The PDK used here is IHP SG13G2 with a modified .lib file: the timing, capacitance and power values were changed, while the .lef, .gds and wire RC files are unchanged. All results below are for the modified .lib, and differ from what the original PDK gives.

### config.mk
export PLATFORM = ihp-sg13g2
export DESIGN_NAME = buffer_reader
export DESIGN_NICKNAME = d
export VERILOG_FILES = /design/src/rtl/buffer_reader_pkg.sv /design/src/rtl/skid_fifo2.sv /design/src/rtl/buffer_reader.sv
export SDC_FILE = /design/constraint.sdc
export NUM_CORES = 1
export LEC_CHECK = 0
export ABC_AREA = 0
export CORE_ASPECT_RATIO = 0.6
export CORE_UTILIZATION = 34
export CTS_CLUSTER_DIAMETER = 30
export DETAILED_ROUTE_END_ITERATION = 7
export DONT_BUFFER_PORTS = 1
export LIB_FILES = /design/modified/sg13g2_stdcell_typ_1p20V_25C.lib
export SYNTH_ARGS = -nofsm -noshare
export SYNTH_HDL_FRONTEND = slang
export SYNTH_SLANG_ARGS = --single-unit
### constraint.sdc
create_clock -name clk -period 1.9 [get_ports clk]
set_input_delay 0.19 -clock clk [delete_from_list [all_inputs] [get_ports clk]]
set_output_delay 0.19 -clock clk [all_outputs]
set_load 0.005 [all_outputs]
### src/rtl/buffer_reader_pkg.sv
// Shared configuration for the buffer read-side stream controller.
package buffer_reader_pkg;

  localparam int STREAM_DWIDTH = 16;
  localparam int BURST_LEN_W   = 8;

  typedef enum logic [1:0] {
    IDLE   = 2'd0,
    STREAM = 2'd1,
    DONE   = 2'd2
  } rd_state_e;

endpackage

### src/rtl/skid_fifo2.sv
// Two-entry in-order queue; the head entry is always visible on head_data.
module skid_fifo2
  import buffer_reader_pkg::*;
#(
  parameter int DWIDTH = STREAM_DWIDTH
) (
  input  logic              clk,
  input  logic              rstn,
  input  logic              push,
  input  logic [DWIDTH-1:0] push_data,
  input  logic              pop,
  output logic [DWIDTH-1:0] head_data,
  output logic              full,
  output logic              empty
);

  logic [DWIDTH-1:0] mem [2];
  logic              wr_ptr;
  logic              rd_ptr;
  logic [1:0]        count;

  always_ff @(posedge clk or negedge rstn) begin
    if (!rstn) begin
      mem[0] <= '0;
      mem[1] <= '0;
      wr_ptr <= 1'b0;
      rd_ptr <= 1'b0;
      count  <= '0;
    end else begin
      if (push) begin
        mem[wr_ptr] <= push_data;
        wr_ptr      <= ~wr_ptr;
      end
      if (pop) begin
        rd_ptr <= ~rd_ptr;
      end
      case ({push, pop})
        2'b10:   count <= count + 2'd1;
        2'b01:   count <= count - 2'd1;
        default: count <= count;
      endcase
    end
  end

  assign head_data = mem[rd_ptr];
  assign full      = (count == 2'd2);
  assign empty     = (count == 2'd0);

endmodule

### src/rtl/buffer_reader.sv
// Drains a fixed-length burst from a preloaded buffer and presents it as a
// valid/ready stream with a last flag, absorbing the buffer's read latency.
module buffer_reader
  import buffer_reader_pkg::*;
#(
  parameter int DWIDTH = STREAM_DWIDTH,
  parameter int LEN_W  = BURST_LEN_W
) (
  input  logic              clk,
  input  logic              rstn,
  input  logic              start,
  input  logic [LEN_W-1:0]  len,
  output logic              busy,
  output logic              done,
  output logic              buf_rd_en,
  input  logic [DWIDTH-1:0] buf_dout,
  input  logic              buf_empty,
  output logic              m_valid,
  input  logic              m_ready,
  output logic [DWIDTH-1:0] m_data,
  output logic              m_last
);

  rd_state_e        state;
  logic [LEN_W-1:0] issue_cnt;
  logic [LEN_W-1:0] acc_cnt;
  logic             capture;
  logic             fifo_full;
  logic             fifo_empty;
  logic             pop;
  logic             issue;
  logic             credit;
  logic [1:0]       occupancy;

  // Occupancy counts queued words plus the read still in flight, so a new
  // read is only issued when its data is guaranteed a free slot on arrival.
  assign occupancy = (fifo_full ? 2'd2 : (fifo_empty ? 2'd0 : 2'd1)) + {1'b0, capture};
  assign m_valid   = !fifo_empty;
  assign pop       = m_valid && m_ready;
  assign credit    = (occupancy < 2'd2) || ((occupancy == 2'd2) && pop);
  assign buf_rd_en = (state == STREAM) && (issue_cnt != '0) && credit;
  assign issue     = buf_rd_en && !buf_empty;
  assign m_last    = m_valid && (acc_cnt == LEN_W'(1));

  always_ff @(posedge clk or negedge rstn) begin
    if (!rstn) begin
      state     <= IDLE;
      issue_cnt <= '0;
      acc_cnt   <= '0;
      capture   <= 1'b0;
      busy      <= 1'b0;
      done      <= 1'b0;
    end else begin
      capture <= issue;
      case (state)
        IDLE: begin
          if (start) begin
            busy <= 1'b1;
            if (len != '0) begin
              issue_cnt <= len;
              acc_cnt   <= len;
              state     <= STREAM;
            end else begin
              state <= DONE;
              done  <= 1'b1;
            end
          end
        end
        STREAM: begin
          if (issue) begin
            issue_cnt <= issue_cnt - LEN_W'(1);
          end
          if (pop) begin
            acc_cnt <= acc_cnt - LEN_W'(1);
            if (acc_cnt == LEN_W'(1)) begin
              state <= DONE;
              done  <= 1'b1;
            end
          end
        end
        DONE: begin
          state <= IDLE;
          busy  <= 1'b0;
          done  <= 1'b0;
        end
        default: state <= IDLE;
      endcase
    end
  end

  skid_fifo2 #(
    .DWIDTH(DWIDTH)
  ) u_skid (
    .clk       (clk),
    .rstn      (rstn),
    .push      (capture),
    .push_data (buf_dout),
    .pop       (pop),
    .head_data (m_data),
    .full      (fifo_full),
    .empty     (fifo_empty)
  );

endmodule

### ihp-sg13g2_excerpts/config.mk
# Excerpt of ihp-sg13g2/config.mk
# A value set with ?= is a default, which the design's own settings replace.
export DONT_USE_CELLS += \
sg13g2_lgcp_1 \
sg13g2_sighold \
sg13g2_slgcp_1 \
sg13g2_dfrbp_2
export CORE_MARGIN ?= 17.5
export PLACE_DENSITY ?= 0.65
export MIN_ROUTING_LAYER    ?= Metal2
export MAX_ROUTING_LAYER    ?= Metal5
### ihp-sg13g2_excerpts/tech.lef
# Excerpt of ihp-sg13g2/lef/sg13g2_tech.lef
LAYER Metal2
  TYPE ROUTING ;
  DIRECTION VERTICAL ;
  PITCH 0.48 ;
  WIDTH 0.20 ;
END Metal2
LAYER Metal3
  TYPE ROUTING ;
  DIRECTION HORIZONTAL ;
  PITCH 0.42 ;
  WIDTH 0.20 ;
END Metal3
LAYER Metal4
  TYPE ROUTING ;
  DIRECTION VERTICAL ;
  PITCH 0.48 ;
  WIDTH 0.20 ;
END Metal4
LAYER Metal5
  TYPE ROUTING ;
  DIRECTION HORIZONTAL ;
  PITCH 0.42 ;
  WIDTH 0.20 ;
END Metal5
# Excerpt of ihp-sg13g2/lef/sg13g2_stdcell.lef
SITE CoreSite
  CLASS CORE ;
  SIZE 0.48 BY 3.78 ;
END CoreSite
### ihp-sg13g2_excerpts/setRC.tcl
# Excerpt of ihp-sg13g2/setRC.tcl
# Resistance in kohm and capacitance in pF, per um of wire. Final timing uses extracted values instead.
set_layer_rc -layer Metal2 -resistance 2.53519E-03 -capacitance 1.69121E-04
set_layer_rc -layer Metal3 -resistance 1.54329E-03 -capacitance 1.82832E-04
set_layer_rc -layer Metal4 -resistance 6.31424E-04 -capacitance 1.66454E-04
set_layer_rc -layer Metal5 -resistance 6.84051E-04 -capacitance 8.57431E-05
set_wire_rc -signal -resistance 2.07259E-03 -capacitance 1.73072E-04
set_wire_rc -clock -resistance 2.48603E-03 -capacitance 1.44812E-04
### ihp-sg13g2_excerpts/modified/cells.lib
/* modified .lib (not the original values) */
/* An excerpt, not the whole library; the values are the modified ones that the flow read. Cells:
   for some kinds of gate, the type with the most total area after synthesis of the first run. It
   also covers part of the worst setup path after synthesis of the first run. Delay tables are given
   for some arcs of that path, cut to the rows and columns near its slews and loads. Where several
   tables fit an arc's edges, the slowest sets its delay; tables that set no delay on this path are
   left out. The other tables are samples, cut to their first index points. Other cells, attributes
   and tables are omitted. */
/* /design/modified/sg13g2_stdcell_typ_1p20V_25C.lib (modified) */
library (sg13g2_stdcell_typ_1p20V_25C) {
  delay_model : table_lookup;
  capacitive_load_unit (1,pf);
  leakage_power_unit : "1pW";
  time_unit : "1ns";
  voltage_unit : "1V";
  input_threshold_pct_fall : 50;
  input_threshold_pct_rise : 50;
  nom_voltage : 1.2;
  output_threshold_pct_fall : 50;
  output_threshold_pct_rise : 50;
  slew_lower_threshold_pct_fall : 20;
  slew_lower_threshold_pct_rise : 20;
  slew_upper_threshold_pct_fall : 80;
  slew_upper_threshold_pct_rise : 80;
  power_lut_template (POWER_7x7ds1) {
    variable_1 : input_transition_time;
    variable_2 : total_output_net_capacitance;
  }
  lu_table_template (TIMING_DELAY_7x7ds1) {
    variable_1 : input_net_transition;
    variable_2 : total_output_net_capacitance;
  }
  power_lut_template (passive_POWER_7x1ds1) {
    variable_1 : input_transition_time;
  }
  cell (sg13g2_a21o_1) {
    area : 12.7008;
    pin (X) {
      direction : "output";
      function : "((A1*A2)+B1)";
      max_capacitance : 0.3;
      timing () {
        related_pin : "B1";
        timing_sense : positive_unate;
        timing_type : combinational;
        when : "(A1 * !A2)";
        cell_fall (TIMING_DELAY_7x7ds1) {
          index_1 ("0.0966, 0.174");
          index_2 ("0.001, 0.0234");
          values ( \
            "0.10907, 0.166906", \
            "0.130081, 0.189269" \
          );
        }
      }
    }
    pin (A1) {
      direction : "input";
      capacitance : 0.00380461;
    }
    pin (A2) {
      direction : "input";
      capacitance : 0.00393028;
    }
    pin (B1) {
      direction : "input";
      capacitance : 0.00368428;
    }
  }
  cell (sg13g2_a21oi_1) {
    area : 9.072;
    cell_leakage_power : 133.938;
    pin (Y) {
      direction : "output";
      function : "!((A1*A2)+B1)";
      max_capacitance : 0.3;
    }
    pin (A1) {
      direction : "input";
      capacitance : 0.00421949;
    }
    pin (A2) {
      direction : "input";
      capacitance : 0.00426929;
    }
    pin (B1) {
      direction : "input";
      capacitance : 0.00402961;
    }
  }
  cell (sg13g2_and2_1) {
    area : 9.072;
    cell_leakage_power : 81.1899;
    pin (X) {
      direction : "output";
      function : "(A*B)";
      max_capacitance : 0.3;
      timing () {
        related_pin : "A";
        timing_sense : positive_unate;
        timing_type : combinational;
        cell_rise (TIMING_DELAY_7x7ds1) {
          index_1 ("0.0186, 0.0966, 0.174");
          index_2 ("0.001, 0.0234");
          values ( \
            "0.0397785, 0.0810492", \
            "0.0590923, 0.100947", \
            "0.0717666, 0.114117" \
          );
        }
      }
    }
    pin (A) {
      direction : "input";
      capacitance : 0.00282224;
    }
    pin (B) {
      direction : "input";
      capacitance : 0.00281509;
    }
  }
  cell (sg13g2_buf_1) {
    area : 7.2576;
    cell_leakage_power : 86.0473;
    pin (X) {
      direction : "output";
      function : "A";
      max_capacitance : 0.3;
    }
    pin (A) {
      direction : "input";
      capacitance : 0.00233129;
    }
  }
  cell (sg13g2_buf_8) {
    area : 23.5872;
    pin (X) {
      direction : "output";
      function : "A";
      max_capacitance : 2.4;
      timing () {
        related_pin : "A";
        timing_sense : positive_unate;
        timing_type : combinational;
        cell_fall (TIMING_DELAY_7x7ds1) {
          index_1 ("0.0186, 0.0966, 0.174");
          index_2 ("0.001, 0.1872");
          values ( \
            "0.0523239, 0.106725", \
            "0.0831643, 0.138569", \
            "0.103698, 0.160899" \
          );
        }
      }
    }
    pin (A) {
      direction : "input";
      capacitance : 0.00882275;
    }
  }
  cell (sg13g2_dfrbpq_1) {
    area : 48.9888;
    cell_leakage_power : 653.46;
    pin (Q) {
      direction : "output";
      function : "IQ";
      max_capacitance : 0.3;
      timing () {
        related_pin : "CLK";
        timing_sense : non_unate;
        timing_type : rising_edge;
        cell_fall (TIMING_DELAY_7x7ds1) {
          index_1 ("0.0186, 0.0966");
          index_2 ("0.001, 0.0234");
          values ( \
            "0.124971, 0.169386", \
            "0.155434, 0.199951" \
          );
        }
      }
    }
    pin (CLK) {
      direction : "input";
      capacitance : 0.00376676;
      internal_power () {
        rise_power (passive_POWER_7x1ds1) {
          index_1 ("0.0186, 0.0966");
          values ( \
            "0.0130352, 0.0125794" \
          );
        }
      }
    }
    pin (D) {
      direction : "input";
      capacitance : 0.00193068;
    }
    pin (RESET_B) {
      direction : "input";
      capacitance : 0.00691786;
    }
    ff (IQ,IQN) {
      clear : "RESET_B'";
      clocked_on : "CLK";
      next_state : "D";
    }
  }
  cell (sg13g2_inv_1) {
    area : 5.4432;
    cell_leakage_power : 61.7431;
    pin (Y) {
      direction : "output";
      function : "!(A)";
      max_capacitance : 0.3;
      timing () {
        related_pin : "A";
        timing_sense : negative_unate;
        timing_type : combinational;
        cell_rise (TIMING_DELAY_7x7ds1) {
          index_1 ("0.0186, 0.0966, 0.174");
          index_2 ("0.001, 0.0234, 0.039");
          values ( \
            "0.0121332, 0.0500892, 0.0756008", \
            "0.0235017, 0.0751536, 0.101682", \
            "0.029181, 0.0950077, 0.12463" \
          );
        }
      }
    }
    pin (A) {
      direction : "input";
      capacitance : 0.00430117;
    }
  }
  cell (sg13g2_mux2_1) {
    area : 18.144;
    cell_leakage_power : 160.12;
    pin (X) {
      direction : "output";
      function : "(!S*A0)+(S*A1)";
      max_capacitance : 0.3;
      timing () {
        related_pin : "A0";
        timing_sense : positive_unate;
        timing_type : combinational;
        cell_rise (TIMING_DELAY_7x7ds1) {
          index_1 ("0.0186, 0.0966, 0.174");
          index_2 ("0.001, 0.0234, 0.039");
          values ( \
            "0.0489904, 0.092782, 0.120308", \
            "0.0710123, 0.11501, 0.142596", \
            "0.0859981, 0.13055, 0.158224" \
          );
        }
      }
      internal_power () {
        related_pin : "S";
        rise_power (POWER_7x7ds1) {
          index_1 ("0.0186, 0.0966");
          index_2 ("0.001, 0.0234, 0.039");
          values ( \
            "0.00816909, 0.00851163, 0.00853638", \
            "0.00808689, 0.00841206, 0.00846462" \
          );
        }
      }
    }
    pin (A0) {
      direction : "input";
      capacitance : 0.00347569;
    }
    pin (A1) {
      direction : "input";
      capacitance : 0.00360576;
    }
    pin (S) {
      direction : "input";
      capacitance : 0.00631289;
    }
  }
  cell (sg13g2_nand2b_2) {
    area : 14.5152;
    pin (Y) {
      direction : "output";
      function : "!(!A_N*B)";
      max_capacitance : 0.6;
      timing () {
        related_pin : "A_N";
        timing_sense : positive_unate;
        timing_type : combinational;
        cell_fall (TIMING_DELAY_7x7ds1) {
          index_1 ("0.0186, 0.0966");
          index_2 ("0.001, 0.0468");
          values ( \
            "0.0640023, 0.143057", \
            "0.0930141, 0.17224" \
          );
        }
      }
    }
    pin (A_N) {
      direction : "input";
      capacitance : 0.00318954;
    }
    pin (B) {
      direction : "input";
      capacitance : 0.00814271;
    }
  }
  cell (sg13g2_nand3_1) {
    area : 9.072;
    cell_leakage_power : 54.0546;
    pin (Y) {
      direction : "output";
      function : "!(A*B*C)";
      max_capacitance : 0.3;
    }
    pin (A) {
      direction : "input";
      capacitance : 0.00417567;
    }
    pin (B) {
      direction : "input";
      capacitance : 0.00436376;
    }
    pin (C) {
      direction : "input";
      capacitance : 0.0043198;
    }
  }
  cell (sg13g2_nor2_1) {
    area : 7.2576;
    cell_leakage_power : 62.1926;
    pin (Y) {
      direction : "output";
      function : "!(A+B)";
      max_capacitance : 0.3;
      timing () {
        related_pin : "A";
        timing_sense : negative_unate;
        timing_type : combinational;
        cell_rise (TIMING_DELAY_7x7ds1) {
          index_1 ("0.0186, 0.0966");
          index_2 ("0.001, 0.0234, 0.039");
          values ( \
            "0.0234908, 0.0968335, 0.14711", \
            "0.0367419, 0.114262, 0.164708" \
          );
        }
      }
    }
    pin (A) {
      direction : "input";
      capacitance : 0.00319271;
    }
    pin (B) {
      direction : "input";
      capacitance : 0.00306501;
    }
  }
  cell (sg13g2_o21ai_1) {
    area : 9.072;
    cell_leakage_power : 98.7792;
    pin (Y) {
      direction : "output";
      function : "!((A1+A2)*B1)";
      max_capacitance : 0.3;
      timing () {
        related_pin : "A1";
        timing_sense : negative_unate;
        timing_type : combinational;
        cell_rise (TIMING_DELAY_7x7ds1) {
          index_1 ("0.0186, 0.0966, 0.174");
          index_2 ("0.001, 0.0234, 0.039");
          values ( \
            "0.0374312, 0.125231, 0.185351", \
            "0.053395, 0.143378, 0.203656", \
            "0.063775, 0.158908, 0.219407" \
          );
        }
      }
      internal_power () {
        related_pin : "B1";
        rise_power (POWER_7x7ds1) {
          index_1 ("0.0186, 0.0966, 0.174");
          index_2 ("0.001, 0.0234, 0.039");
          values ( \
            "0.00195054, 0.00254204, 0.00253326", \
            "0.0017739, 0.00227019, 0.00231508", \
            "0.00194467, 0.00210359, 0.00226063" \
          );
        }
      }
    }
    pin (A1) {
      direction : "input";
      capacitance : 0.00354013;
    }
    pin (A2) {
      direction : "input";
      capacitance : 0.00350763;
    }
    pin (B1) {
      direction : "input";
      capacitance : 0.00337011;
    }
  }
  cell (sg13g2_or2_1) {
    area : 9.072;
    cell_leakage_power : 98.8097;
    pin (X) {
      direction : "output";
      function : "(A+B)";
      max_capacitance : 0.3;
      timing () {
        related_pin : "A";
        timing_sense : positive_unate;
        timing_type : combinational;
        cell_rise (TIMING_DELAY_7x7ds1) {
          index_1 ("0.0186, 0.0966");
          index_2 ("0.001, 0.0234");
          values ( \
            "0.0326927, 0.0709578", \
            "0.0542476, 0.0928162" \
          );
        }
      }
    }
    pin (A) {
      direction : "input";
      capacitance : 0.00348094;
    }
    pin (B) {
      direction : "input";
      capacitance : 0.00323894;
    }
  }
  cell (sg13g2_xnor2_1) {
    area : 14.5152;
    cell_leakage_power : 239.563;
    pin (Y) {
      direction : "output";
      function : "!(A^B)";
      max_capacitance : 0.3;
      timing () {
        related_pin : "A";
        timing_sense : non_unate;
        timing_type : combinational;
        cell_rise (TIMING_DELAY_7x7ds1) {
          index_1 ("0.0186, 0.0966");
          index_2 ("0.001, 0.0234, 0.039");
          values ( \
            "0.0495005, 0.169638, 0.251476", \
            "0.0745634, 0.198911, 0.28108" \
          );
        }
      }
    }
    pin (A) {
      direction : "input";
      capacitance : 0.00730833;
    }
    pin (B) {
      direction : "input";
      capacitance : 0.0066148;
    }
  }
}
Results with the modified .lib:
==> Word-level counts from Yosys, hierarchy flattened <==
Cells that the tools add are included.
{ "totals": {"ff_bits": 57, "out_inout_bits": 21, "inputBits": 29, "word_cells": 87} }
{ "op_classes": {"reduce_logical": 23, "magnitude_cmp": 4, "muxes": 27, "eq_ne": 13, "add_sub_neg": 5, "bitwise": 4} }
{ "op_table": {"columns": ["operator", "n"], "rows": [
  ["16-bit two-way mux", 4],
  ["32-bit bitwise mux", 1],
  ["8-bit two-way mux", 4],
  ["8-bit case mux with 2 select lines", 2],
  ["16-bit demux with 1-bit select", 1],
  ["8-bit nonzero test", 2],
  ["8-bit by 1-bit subtractor with 8-bit output (second input constant)", 2],
  ["2-bit two-way mux", 5],
  ["2-bit != test (second input constant)", 5],
  ["2-bit equality test (second input constant)", 4],
  ["8-bit by 1-bit equality test with 1-bit output (second input constant)", 1],
  ["2-bit case mux with 2 select lines", 2],
  ["4-bit AND reduction", 2],
  ["1-bit logical AND", 7],
  ["1-bit two-way mux", 6],
  ["2-bit nonzero test", 3],
  ["5-bit AND reduction", 1],
  ["2-bit by 1-bit equality test with 1-bit output (second input constant)", 2],
  ["2-bit >= comparator (second input constant)", 2],
  ["2-bit logical NOT", 2],
  ["1-bit NOT with 2-bit output", 2],
  ["1-bit case mux with 3 select lines", 1],
  ["3-bit AND reduction", 1],
  ["3-bit nonzero test", 1],
  ["11 further kinds", 13]
]} }

==> Longest topological paths before layout <==
Gate-level depths: netlist of the first run.
{ "depth": {"ltp_word": 11, "mapped_depth": 6, "ltp_nobuf": 5} }

==> By module <==
From an unflattened synthesis of the first run, not the netlist that was laid out.
{ "hier_totals": {"hier_cells": 269, "area_unflattened_um2": 5355.7} }
{ "modules_own_cells": {"columns": ["mod", "n_inst", "cells_per_inst", "area_per_inst_um2", "seq_area_each_um2"], "rows": [
  ["skid_fifo2", 1, 102, 2904.8, 1763.6],
  ["buffer_reader", 1, 167, 2450.9, 1028.8]
]} }

==> Worst setup path before layout of the first run <==
No wires, ideal clock.
{ "synth_timing": {"path_type": "reg-to-reg", "start": "register capture", "end": "register issue_cnt[1]", "n_path_buf": 1, "synth_period_minus_slack_ns": 0.934, "stages_incl_launch_ff": 7, "arrival_ns": 0.832, "path_slack_ns": 0.966, "setup_ns": 0.102, "required_ns": 1.798, "cell_sequence": "dfrbpq_1 > buf_8 > nand2b_2 > a221oi_1 > a22oi_1 > a21o_1 > a22oi_1"} }
{ "synth_between": {"elab_chain_len": 8, "elab_cells_between_ends": 9, "classes_between": "add/sub: 1; order compare: 1; eq/ne: 2; reduce/logical: 5"} }
{ "synth_lines": {"columns": ["element", "line_no", "text"], "rows": [
  ["from (decl)", "buffer_reader.sv:27", "logic capture;"],
  ["from (signal assigned)", "buffer_reader.sv:54", "capture <= issue;"],
  ["2-bit by 1-bit adder with 2-bit output (*)", "buffer_reader.sv:37", "assign occupancy = (fifo_full ? 2'd2 : (fifo_empty ? 2'd0 : 2'd1)) + {1'b0, capture};"],
  ["2-bit equality test", "buffer_reader.sv:40", "assign credit = (occupancy < 2'd2) || ((occupancy == 2'd2) && pop);"],
  ["1-bit logical AND", "buffer_reader.sv:40", null],
  ["1-bit logical OR (*)", "buffer_reader.sv:40", null],
  ["1-bit logical AND (*)", "buffer_reader.sv:41", "assign buf_rd_en = (state == STREAM) && (issue_cnt != '0) && credit;"],
  ["1-bit logical AND (*)", "buffer_reader.sv:42", "assign issue = buf_rd_en && !buf_empty;"],
  ["2-bit != test (no source line) (*)", null, null],
  ["4-bit AND reduction (no source line) (*)", null, null],
  ["to (signal assigned)", "buffer_reader.sv:60", "issue_cnt <= len;"],
  ["to (signal assigned)", "buffer_reader.sv:71", "issue_cnt <= issue_cnt - LEN_W'(1);"],
  ["to (decl)", "buffer_reader.sv:25", "logic [LEN_W-1:0] issue_cnt;"]
]} }
Every way passes the cells marked *; elsewhere a longest branch is shown, timed or not.
A chain may end at the register's enable or synchronous reset.

==> Worst setup path after layout of the first run <==
{ "layout_timing": {"start": "register state[1]", "end": "register issue_cnt[1]"} }
{ "layout_between": {"elab_chain_len": 6, "elab_cells_between_ends": 11, "classes_between": "eq/ne: 4; mux: 1; reduce/logical: 6"} }
{ "layout_lines": {"columns": ["element", "line_no", "text"], "rows": [
  ["from (decl)", "buffer_reader.sv:24", "rd_state_e state;"],
  ["from (signal assigned)", "buffer_reader.sv:47", "state <= IDLE;"],
  ["from (signal assigned)", "buffer_reader.sv:62", "state <= STREAM;"],
  ["from (signal assigned)", "buffer_reader.sv:64", "state <= DONE;"],
  ["2-bit by 1-bit equality test with 1-bit output", "buffer_reader.sv:41, buffer_reader.sv:55", null],
  ["1-bit logical AND (2 in a row)", "buffer_reader.sv:41", null],
  ["1-bit logical AND", "buffer_reader.sv:42", null],
  ["2-bit != test (no source line)", null, null],
  ["4-bit AND reduction (no source line)", null, null]
]} }
Parallel ways exist; a longest one is shown, timed or not.

==> Cells and area after synthesis of the first run, for the excerpt's cell types <==
{ "synth_cells_by_type": {"columns": ["lib_cell", "n", "area_um2"], "rows": [
  ["dfrbpq_1", 57, 2792.4],
  ["mux2_1", 49, 889.1],
  ["o21ai_1", 22, 199.6],
  ["a21oi_1", 15, 136.1],
  ["nor2_1", 17, 123.4],
  ["a21o_1", 6, 76.2],
  ["inv_1", 14, 76.2],
  ["buf_1", 10, 72.6],
  ["nand3_1", 7, 63.5],
  ["or2_1", 5, 45.4],
  ["and2_1", 4, 36.3],
  ["xnor2_1", 2, 29.0],
  ["buf_8", 1, 23.6],
  ["nand2b_2", 1, 14.5],
  ["types not in the excerpt (14)", 59, 603.9],
  ["total", 269, 5181.6]
]} }

==> Slew, load and delay along the worst setup path after synthesis of the first run <==
No wires, ideal clock.
{ "synth_launch": {"path_type": "reg-to-reg", "launch_clock_arrival_ns": 0.0000} }
{ "synth_path_arcs": {"columns": ["lib_cell", "arc", "edges", "input_transition_ns", "fanout", "output_load_pF", "arc_delay_ns", "t_out_ns"], "rows": [
  ["dfrbpq_1", "CLK -> Q", "rise -> fall", 0.0000, 1, 0.0087, 0.1329, 0.1329],
  ["buf_8", "A -> X", "fall -> fall", 0.0296, 6, 0.0258, 0.0639, 0.1968],
  ["nand2b_2", "A_N -> Y", "fall -> fall", 0.0212, 2, 0.0084, 0.0778, 0.2746],
  ["a221oi_1", "A1 -> Y", "fall -> rise", 0.0311, 3, 0.0096, 0.1673, 0.4419],
  ["a22oi_1", "A1 -> Y", "rise -> fall", 0.1677, 7, 0.0244, 0.1962, 0.6381],
  ["a21o_1", "B1 -> X", "fall -> fall", 0.1603, 1, 0.0041, 0.1344, 0.7725],
  ["a22oi_1", "B1 -> Y", "fall -> rise", 0.0298, 1, 0.0019, 0.0595, 0.8320]
]} }
{ "synth_capture": {"arrival_ns": 0.8320, "required_ns": 1.7979, "path_slack_ns": 0.9659} }

Results with the modified .lib:
==> results of run 1 <==
-- area by class of cell --
| cell class | count | area (um2) |
|---|---|---|
| repair buffers | 13 | 94.3 |
| flip-flops and latches | 57 | 2790 |
| inverters | 14 | 76.2 |
| clock buffers | 24 | 851 |
| multi-input cells | 186 | 2210 |
| fillers | 856 | 8390 |
-- kinds of logic (layout without fill, tap and decap cells) --
kind of cell	Yosys count	count (layout)	synth area share, %
mux	49	49	17.2
flops	57	57	53.9
xor+xnor	3	3	0.840
buf+inv	26	51	3.50
simple gates	78	78	13.7
compound gates	56	56	11.0
-- cells in the final DEF (no fill, tap or decap), drive strengths merged --
master  Yosys  routed
nand3b      1       1
or4         1       1
and4        1       1
buf        12      37
nand2b      6       6
and2        4       4
nor4        8       8
a22oi       9       9
xnor2       2       2
nor2b      10      10
nand3       7       7
nor2       17      17
mux2       49      49
a21oi      15      15
nand2       8       8
nor3        5       5
o21ai      22      22
nand4       4       4
a221oi      4       4
or2         5       5
a21o        6       6
dfrbpq     57      57
or3         1       1
xor2        1       1
inv        14      14
-- power breakdown --
part / total [W] / switching [W] / internal (W)
sequential: 0.00308 / 0.000282 / 0.00280
clock: 0.00162 / 0.000524 / 0.00109
combinational: 0.00132 / 0.000679 / 0.000639
total: 0.00601 / 0.00148 / 0.00453
-- worst min-delay path by stage --
stage | startpoint | endpoint | slack, ns | cells past startpoint
after floorplan | acc_cnt[5] | acc_cnt[5] | 0.22 | 2
after global placement | u_skid.mem[20] | u_skid.mem[20] | 0.23 | 1
after detailed placement | u_skid.mem[25] | u_skid.mem[25] | 0.23 | 1
after CTS | buf_dout[0] | u_skid.mem[16] | 0.01 | 1
after global routing | buf_dout[14] | u_skid.mem[30] | 0.003 | 1
final | rstn | u_skid.mem[31] | 0.03 | 0
-- critical path, cell delays in order (launching register included) --
cell      delay, ns
dfrbpq_1       0.19
nand2b_1       0.18
a221oi_1       0.17
a22oi_1        0.25
a21o_1         0.15
a22oi_1        0.08
-- flip-flops by register name, summed over array words and instances, names as in the netlist --
signal and flops:
u_skid.wr_ptr 1, busy 1, u_skid.rd_ptr 1, done 1, issue_cnt 8, acc_cnt 8
state 2, u_skid.count 2, capture 1, u_skid.mem 32
-- metrics by stage --
stage	setup WS (ns)	util, %
after detailed placement	0.802	35.9
after global routing	0.681	41.8
after global placement	0.764	35.9
after CTS	0.743	41.8
after floorplan	0.966	-
final	0.788	41.8
-- layer usage --
layer   vias up  track usage (%)
Metal1     1056                -
Metal2      994             11.8
Metal3       23             10.0
Metal4        2                0
Metal5        -                0
==> out/results.ini, run 1 <==
[run_status]
status = finished with violations
violations = fanout limit

[critical_path]
worstRegToRegCells = 5
crit_arrival_ns = 1.24
cp-end-kind = flop
startpoint = state[1]
required_ns = 2.03
r2r_end = issue_cnt[1]
timing.rr.start = state[1]
crit_fanout = 7
critPathLaunchType = flop
r2r_setup_slack_ns = 0.79
crit_type = reg2reg
critical_path.endpoint = issue_cnt[1]

[yosys]
postSynthCellCount = 269
yosys.area.top_type = dfrbpq_1
ys.flop_type = dfrbpq_1
synth.net_count = 298
ys_ff_latch = 57
post_synth.cell_area_avg_um2 = 19.3
yosysMostFrequentCell = dfrbpq_1
seq_area_frac_synth_pct = 53.9
synth_common_cells = 57 x dfrbpq_1, 49 x mux2_1, 22 x o21ai_1, 17 x nor2_1, 15 x a21oi_1
synth_area_leaders = dfrbpq_1 54%, mux2_1 17%, o21ai_1 3.9%
syn_area_mm2 = 0.00518
synth_warnings = 1
ys_types = 28
synth_top_area_share_pct = 53.9

[cts]
cts_sinks = 57
cts_root_buf = buf_8
cts.clk_slew.worst_paths_ns = 0.02
postCtsSetupBuffers = 0
clk_latency_ns = 0.24
cts_resized = 0
numCtsBuffers = 17
cts_tree = done
clockBufferDepth = 2
htreeDepth = 4
cts_hold_buf = 0

[timing]
slew_headroom_pct = 88.2
max_freq_mhz = 899
tightest_slew_ns = 0.297
whs_ns = 0.0344
hold_viol_final = 0
rsz0062_at_grt = no
drv_slew = 0
post-route-period-util_pct = 58.5
fin_setup_tns_ns = 0
clock_skew_ns = 0.00507
finalCriticalPeriod_ns = 1.11
setup_viol = 0
drv_fanout = 1

[floorplanning]
fp.dieW_um = 194
rows = 24
tap_cells = 0
start_util_pct = 36.0
io_pins = 50
die_h_um = 131
core_mm2 = 0.0144
die_area_mm2 = 0.0254

[placement]
placed_cells = 270
place_congestion = 0.468
place_area_mm2 = 0.00517
portBuffers = 0
dp_hpwl_um = 7300

[drt]
dr_total_vias = 2075
route.metal3.wl_um = 4930
avgRoutedWirePerCell_um = 33.1
metal2_length_um = 4740
dr.max_layer_used = Metal5
route.metal4.wl_um = 71
drc = 0
drt_first_pass_iters = 4
drtIter0Drc = 80
ant_nets = 0
vias_per_cell = 7.06
wl_um = 9740

[final_layout]
area_delta_synth_final_pct = 16.2
drive_gt1_share_pct = 8.50
n_antenna_cell = 0
final_cell_area_mm2 = 0.00602
num-nets-final = 318
finalNonFillerCells = 294

[pwr]
p_leak_nw = 371
p_total_w = 0.00601
p_per_area_mw_per_mm2 = 998
vdd_drop_max_mv = 8.20

[worst_hold_path]
hp-class = in2async

[global_route]
antenna_found_initial = 0
grt_max_degree = 58
grt_usage_pct = 5.44
grt_pass1_wl_um = 15200
grt_pass1_vias = 2205
overflow = 0

[job]
drv_cap = 0

(Power assumes the default switching activity.)
==> run 2, diff against run 1 <==
==> constraint.sdc (replaced) <==
create_clock -name clk -period 1.09 [get_ports clk]
set_input_delay 0.109 -clock clk [delete_from_list [all_inputs] [get_ports clk]]
set_output_delay 0.109 -clock clk [all_outputs]
set_load 0.005 [all_outputs]
Results with the modified .lib:
==> out/results.ini, run 2 (same netlist as run 1, synthesis figures left out) <==
[floorplanning]
core_mm2 = 0.0144  ; unchanged
tap_cells = 0  ; unchanged
die_area_mm2 = 0.0254  ; unchanged
die_h_um = 131  ; unchanged
rows = 24  ; unchanged
fp.dieW_um = 194  ; unchanged
io_pins = 50  ; unchanged
start_util_pct = 36.0  ; unchanged

[timing]
hold_viol_final = 41  ; was 0
clock_skew_ns = 0.00271  ; was 0.00507 ns
post-route-period-util_pct = 88.8
drv_slew = 0  ; unchanged
fin_setup_tns_ns = 0  ; unchanged
tightest_slew_ns = 0.265  ; was 0.297 ns
drv_fanout = 1  ; unchanged
setup_ws_ns = 0.122  ; was 0.788 ns
setup_viol = 0  ; unchanged
slew_headroom_pct = 89.4  ; was 88.2%
whs_ns = -0.0284  ; was 0.0344 ns
finalCriticalPeriod_ns = 0.968
max_freq_mhz = 1030
rsz0062_at_grt = no  ; unchanged

[final_layout]
multi_input_comb_area_mm2 = 0.00221  ; unchanged
n_antenna_cell = 0  ; unchanged
final_core_util_pct = 46.2  ; was 41.8%
num-nets-final = 362  ; was 318
largestRegisters = u_skid.mem: 32 flops, acc_cnt: 8 flops, issue_cnt: 8 flops  ; unchanged
nFillCells = 822  ; was 856
seqCellArea_mm2 = 0.00279  ; unchanged
mostFrequentLayoutCells = 57 x dfrbpq_1, 49 x mux2_1, 30 x dlygate4sd3_1  ; was 57 x dfrbpq_1, 49 x mux2_1, 22 x o21ai_1
drive_gt1_share_pct = 9.47  ; was 8.50%
layout_commonest_cell = dfrbpq_1  ; unchanged
regMostFlops = u_skid.mem  ; unchanged
largest_register_ff_count = 32  ; unchanged
area_delta_synth_final_pct = 28.5  ; was 16.2%

[drt]
drc = 0  ; unchanged
ant_nets = 0  ; unchanged
wl_um = 10300  ; was 9740 um
drtIter0Drc = 95  ; was 80
avgRoutedWirePerCell_um = 30.4  ; was 33.1 um
vias_per_cell = 6.52  ; was 7.06
drt_first_pass_iters = 4  ; unchanged
dr_total_vias = 2204  ; was 2,075

[cts]
cts.clk_slew.worst_paths_ns = 0.02  ; about the same
cts_root_buf = buf_8  ; unchanged
cts_tree = done  ; unchanged
clockBufferDepth = 2  ; unchanged
numCtsBuffers = 17  ; unchanged
clk_latency_ns = 0.24  ; about the same
cts_sinks = 57  ; unchanged
htreeDepth = 4  ; unchanged

[worst_hold_path]
hp-class = in2async  ; unchanged

[critical_path]
required_ns = 0.98  ; was 2.03 ns
critPathLaunchType = flop  ; unchanged
crit_fanout = 5  ; was 7
crit_type = reg2out  ; was reg2reg
max_stage_delay_ns = 0.18  ; was 0.25 ns
critPathSlowestCell = dfrbpq_1  ; was a22oi_1
crit_chain = nor4_1 > nand4_1 > buf_2 > buf_1 > nor2b_1  ; was nand2b_1 > a221oi_1 > a22oi_1 > a21o_1 > a22oi_1
crit_arrival_ns = 0.86  ; was 1.24 ns
cp-end-kind = output pin  ; was flop

[global_route]
grt_max_degree = 45  ; was 58
antenna_found_initial = 0  ; unchanged
overflow = 0  ; unchanged
grt_pass1_wl_um = 15900  ; was 15,200 um
grt_pass1_vias = 2326  ; was 2,205
grt_usage_pct = 5.70  ; was 5.44%

[run_status]
violations = hold timing, fanout limit  ; was fanout limit
status = finished with violations  ; unchanged

[job]
drv_cap = 0  ; unchanged

[placement]
dp_slack_ns = 0.131  ; was 0.802 ns
dp_hpwl_um = 7210  ; was 7300 um
portBuffers = 0  ; unchanged
place_congestion = 0.471  ; was 0.468

[pwr]
p_leak_nw = 356  ; was 371 nW
p_per_area_mw_per_mm2 = 1590  ; was 998 mW/mm2
p_total_w = 0.0106  ; was 0.00601 W
vdd_drop_max_mv = 8.74  ; was 8.20 mV

-- run 2: area by class of cell --
type,instances,share of cell area [%]
flip-flops and latches,57,41.9
multi-input cells,186,33.2
repair buffers,57,11.0
clock buffers,24,12.8
inverters,14,1.14
-- run 2: path summary, 6_finish.rpt --
kind / from / to / slack [ns] / cells past startpoint
setup / recovery: acc_cnt[2] / m_last / 0.12 / 5
hold / removal: rstn / u_skid.mem[19] / -0.03 / 0
setup reg to reg: u_skid.count[0] / issue_cnt[6] / 0.12 / 6
hold reg to reg: u_skid.mem[18] / u_skid.mem[18] / 0.24 / 1
max in group asynchronous: rstn / u_skid.mem[18] / 0.42 / 3
min in group clk: len[4] / issue_cnt[4] / 0.01 / 2
-- run 2: metal layers --
layer   part of all wire (%)  routed length (um)  global-route usage, %
Metal5                     0                   0                      0
Metal4                  0.91                  94                      0
Metal3                    50                5110                   10.5
Metal2                    49                5080                   12.4
-- run 2: metrics by stage --
| step | instance area [um2] | hold WS (ns) | cells |
|---|---|---|---|
| finish | 6660 | -0.0284 | 338 |
| global route | 6660 | 0.00543 | 338 |
| CTS | 6590 | 0.0000193 | 331 |
| detailed placement | 5280 | 0.199 | 279 |
| global placement | 5280 | 0.197 | 279 |
| floorplan | 5180 | 0.185 | 269 |
-- run 2: where the power goes --
part / internal (W) / total, W / switching (W)
registers: 0.00487 / 0.00536 / 0.000482
clock network: 0.00190 / 0.00281 / 0.000901
logic: 0.00122 / 0.00245 / 0.00123
total: 0.00800 / 0.0106 / 0.00261
-- run 2: repair_timing --
action                                  in CTS  in global routing
resized for setup                            0                  0
hold buffers                                28                  2
endpoints found under the hold margin       60                  1
setup buffers                                0                  2
endpoints found under the setup margin       0                  1
-- run 2: critical path: cells and delay by family, from the launching register on --
family                 cells  cell delay [ns]
buffers and inverters      2             0.17
and+or+nand+nor            3             0.28
DFF                        1             0.18
==> run 3, diff against run 2 <==
--- a/config.mk
+++ b/config.mk
@@ -5,13 +5,15 @@
 export SDC_FILE = /design/constraint.sdc
 export NUM_CORES = 1
 export LEC_CHECK = 0
-export ABC_AREA = 0
+export ABC_AREA = 1
+export ABC_CLOCK_PERIOD_IN_PS = 1090
 export CORE_ASPECT_RATIO = 0.6
-export CORE_UTILIZATION = 34
+export CORE_UTILIZATION = 60
 export CTS_CLUSTER_DIAMETER = 30
 export DETAILED_ROUTE_END_ITERATION = 7
 export DONT_BUFFER_PORTS = 1
 export LIB_FILES = /design/modified/sg13g2_stdcell_typ_1p20V_25C.lib
+export PLACE_DENSITY = 0.79
 export SYNTH_ARGS = -nofsm -noshare
 export SYNTH_HDL_FRONTEND = slang
 export SYNTH_SLANG_ARGS = --single-unit
Results with the modified .lib:
==> out/results.ini, run 3 <==
[run_status]
status = finished with violations  ; unchanged
violations = hold timing, fanout limit  ; unchanged

[drt]
avgRoutedWirePerCell_um = 23.3  ; was 30.4 um
drt_first_pass_iters = 4  ; unchanged
drtIter0Drc = 117  ; was 95
route.metal3.wl_um = 4380  ; was 5110 um
wl_um = 9080  ; was 10,300 um
route.metal4.wl_um = 130  ; was 94 um
drc = 0  ; unchanged
dr_total_vias = 2312  ; was 2,204
vias_per_cell = 5.93  ; was 6.52
metal2_length_um = 4560  ; was 5080 um
ant_nets = 0  ; unchanged

[cts]
numCtsBuffers = 17  ; unchanged
cts_tree = done  ; unchanged
clockBufferDepth = 2  ; unchanged
cts_hold_buf = 26  ; was 28
cts_sinks = 57  ; unchanged
htreeDepth = 4  ; unchanged
cts_root_buf = buf_4  ; was buf_8
cts.clk_slew.worst_paths_ns = 0.03  ; was 0.02 ns
clk_latency_ns = 0.27  ; was 0.24 ns

[yosys]
synth_top_area_share_pct = 53.2  ; was 53.9%
synth.net_count = 361  ; was 298
post_synth.cell_area_avg_um2 = 15.8  ; was 19.3 um2
yosysMostFrequentCell = nor2_1  ; was dfrbpq_1
synth_warnings = 1  ; unchanged
yosys.area.top_type = dfrbpq_1  ; unchanged
ys.flop_type = dfrbpq_1  ; unchanged
syn_area_mm2 = 0.00525  ; was 0.00518 mm2
seq_area_frac_synth_pct = 53.2  ; was 53.9%
synth_common_cells = 81 x nor2_1, 57 x dfrbpq_1, 40 x a21oi_1, 38 x inv_1, 22 x o21ai_1  ; was 57 x dfrbpq_1, 49 x mux2_1, 22 x o21ai_1, 17 x nor2_1, 15 x a21oi_1
postSynthCellCount = 332  ; was 269
ys_types = 22  ; was 28
ys_ff_latch = 57  ; unchanged
synth_area_leaders = dfrbpq_1 53%, nor2_1 11%, a21oi_1 6.9%  ; was dfrbpq_1 54%, mux2_1 17%, o21ai_1 3.9%

[timing]
whs_ns = -0.0764  ; was -0.0284 ns
hold_viol_final = 57  ; was 41
drv_fanout = 1  ; unchanged
setup_ws_ns = 0.117  ; was 0.122 ns
max_freq_mhz = 1030  ; about the same
setup_viol = 0  ; unchanged
clock_skew_ns = 0.00272  ; was 0.00271 ns
finalCriticalPeriod_ns = 0.973  ; was 0.968 ns
fin_setup_tns_ns = 0  ; unchanged
rsz0062_at_grt = no  ; unchanged
tightest_slew_ns = 0.214  ; was 0.265 ns
drv_slew = 0  ; unchanged
post-route-period-util_pct = 89.2  ; was 88.8%
slew_headroom_pct = 91.5  ; was 89.4%

[placement]
dp_hpwl_um = 6550  ; was 7210 um
place_area_mm2 = 0.00530  ; was 0.00528 mm2
placed_cells = 340  ; was 279
place_congestion = 0.486  ; was 0.471
dp_slack_ns = 0.213  ; was 0.131 ns
portBuffers = 0  ; unchanged

[floorplanning]
core_mm2 = 0.00820  ; was 0.0144 mm2
fp.dieW_um = 156  ; was 194 um
die_area_mm2 = 0.0167  ; was 0.0254 mm2
io_pins = 50  ; unchanged
die_h_um = 107  ; was 131 um
start_util_pct = 64.0  ; was 36.0%
tap_cells = 0  ; unchanged
rows = 18  ; was 24

[final_layout]
nFillCells = 353  ; was 822
largest_register_ff_count = 32  ; unchanged
n_antenna_cell = 0  ; unchanged
regMostFlops = u_skid.mem  ; unchanged
final_cell_area_mm2 = 0.00622  ; was 0.00666 mm2
finalNonFillerCells = 390  ; was 338
largestRegisters = u_skid.mem: 32 flops, acc_cnt: 8 flops, issue_cnt: 8 flops  ; unchanged
drive_gt1_share_pct = 9.49  ; was 9.47%
layout_commonest_cell = nor2_1  ; was dfrbpq_1
mostFrequentLayoutCells = 81 x nor2_1, 57 x dfrbpq_1, 40 x a21oi_1  ; was 57 x dfrbpq_1, 49 x mux2_1, 30 x dlygate4sd3_1
num-nets-final = 414  ; was 362
area_delta_synth_final_pct = 18.4  ; was 28.5%

[global_route]
grt_usage_pct = 7.94  ; was 5.70%
grt_pass1_wl_um = 14700  ; was 15,900 um
grt_pass1_vias = 2482  ; was 2,326
grt_max_degree = 58  ; was 45
antenna_found_initial = 0  ; unchanged
overflow = 0  ; unchanged

[pwr]
vdd_drop_max_mv = 26.3  ; was 8.74 mV
p_per_area_mw_per_mm2 = 1620  ; was 1590 mW/mm2
p_leak_nw = 134  ; was 356 nW

[critical_path]
worstRegToRegCells = 8  ; was 6
timing.rr.start = u_skid.count[0]  ; unchanged
critPathLaunchType = flop  ; unchanged
r2r_setup_slack_ns = 0.20  ; was 0.12 ns
r2r_end = acc_cnt[4]  ; was issue_cnt[6]
crit_arrival_ns = 0.86  ; about the same
crit_type = reg2out  ; unchanged
required_ns = 0.98  ; about the same
cp-end-kind = output pin  ; unchanged
crit_fanout = 5  ; unchanged

[job]
drv_cap = 0  ; unchanged

[worst_hold_path]
hp-class = in2async  ; unchanged

## run 3: changes by cell type after synthesis, moves of 5 or more
cell / previous run / this run
a21oi_1: 15 / 40
nor2_1: 17 / 81
nand3_1: 7 / 2
a22oi_1: 9 / 0
inv_1: 14 / 38
nor3_1: 5 / 14
or2_1: 5 / 0
mux2_1: 49 / 18
nand2b_1: 5 / 0
nor2_2: 0 / 5
a21o_1: 6 / 1
nor4_1: 8 / 3
## run 3: where the power goes
group / internal, W / switching [W]
sequential: 0.00492 / 0.000510
combinational: 0.00120 / 0.00167
clock: 0.00105 / 0.000701
total: 0.00717 / 0.00288
## run 3: worst max path at each step
stage,start,end,slack (ns)
after floorplan,u_skid.count[0],acc_cnt[2],0.32
after global placement,u_skid.count[0],acc_cnt[1],0.23
after detailed placement,u_skid.count[0],acc_cnt[1],0.21
after CTS,issue_cnt[0],buf_rd_en,0.11
after global routing,issue_cnt[0],buf_rd_en,0.05
final,issue_cnt[0],buf_rd_en,0.12
## run 3: final cells by class
| type | count | area [um2] | share of cell area [%] |
|---|---|---|---|
| clock buffers | 24 | 494 | 7.94 |
| flip-flops and latches | 57 | 2790 | 44.9 |
| repair buffers | 45 | 572 | 9.19 |
| multi-input cells | 225 | 2140 | 34.4 |
| inverters | 39 | 218 | 3.50 |
## run 3: logic make-up (layout without fill, tap and decap cells)
logic type / after synthesis / count (layout) / share of synthesized area [%]
AO/OA/AOI/OAI: 63 / 63 / 11.0
multiplexers: 18 / 18 / 6.22
flip-flops: 57 / 57 / 53.2
XOR/XNOR: 8 / 8 / 2.21
buffers and inverters: 50 / 108 / 6.01
AND/OR/NAND/NOR: 136 / 136 / 21.4
## run 3: what timing repair did
item,CTS,global route
gates resized for setup,0,0
hold endpoints to repair,100,57
setup buffers,0,0
## run 3: layer usage
metal	part of all wire, %	GRT usage (%)
Metal5	0	0
Metal4	1.4	0.172
Metal2	50	18.4
Metal3	48	13.8
## run 3: worst max-delay path: stages (launching register included)
cell and delay, ns:
dfrbpq_1 0.18, nor3_2 0.09, nand3_1 0.16, nor4_2 0.11, nor2_1 0.04
## run 3: metrics by stage
step	power (W)	util (%)
4_1_cts	0.0101	75.8
3_3_place_gp	0.00816	64.6
6_report	0.0101	75.8
5_1_grt	0.0106	75.8
2_1_floorplan	0.00759	-
3_5_place_dp	0.00824	64.6
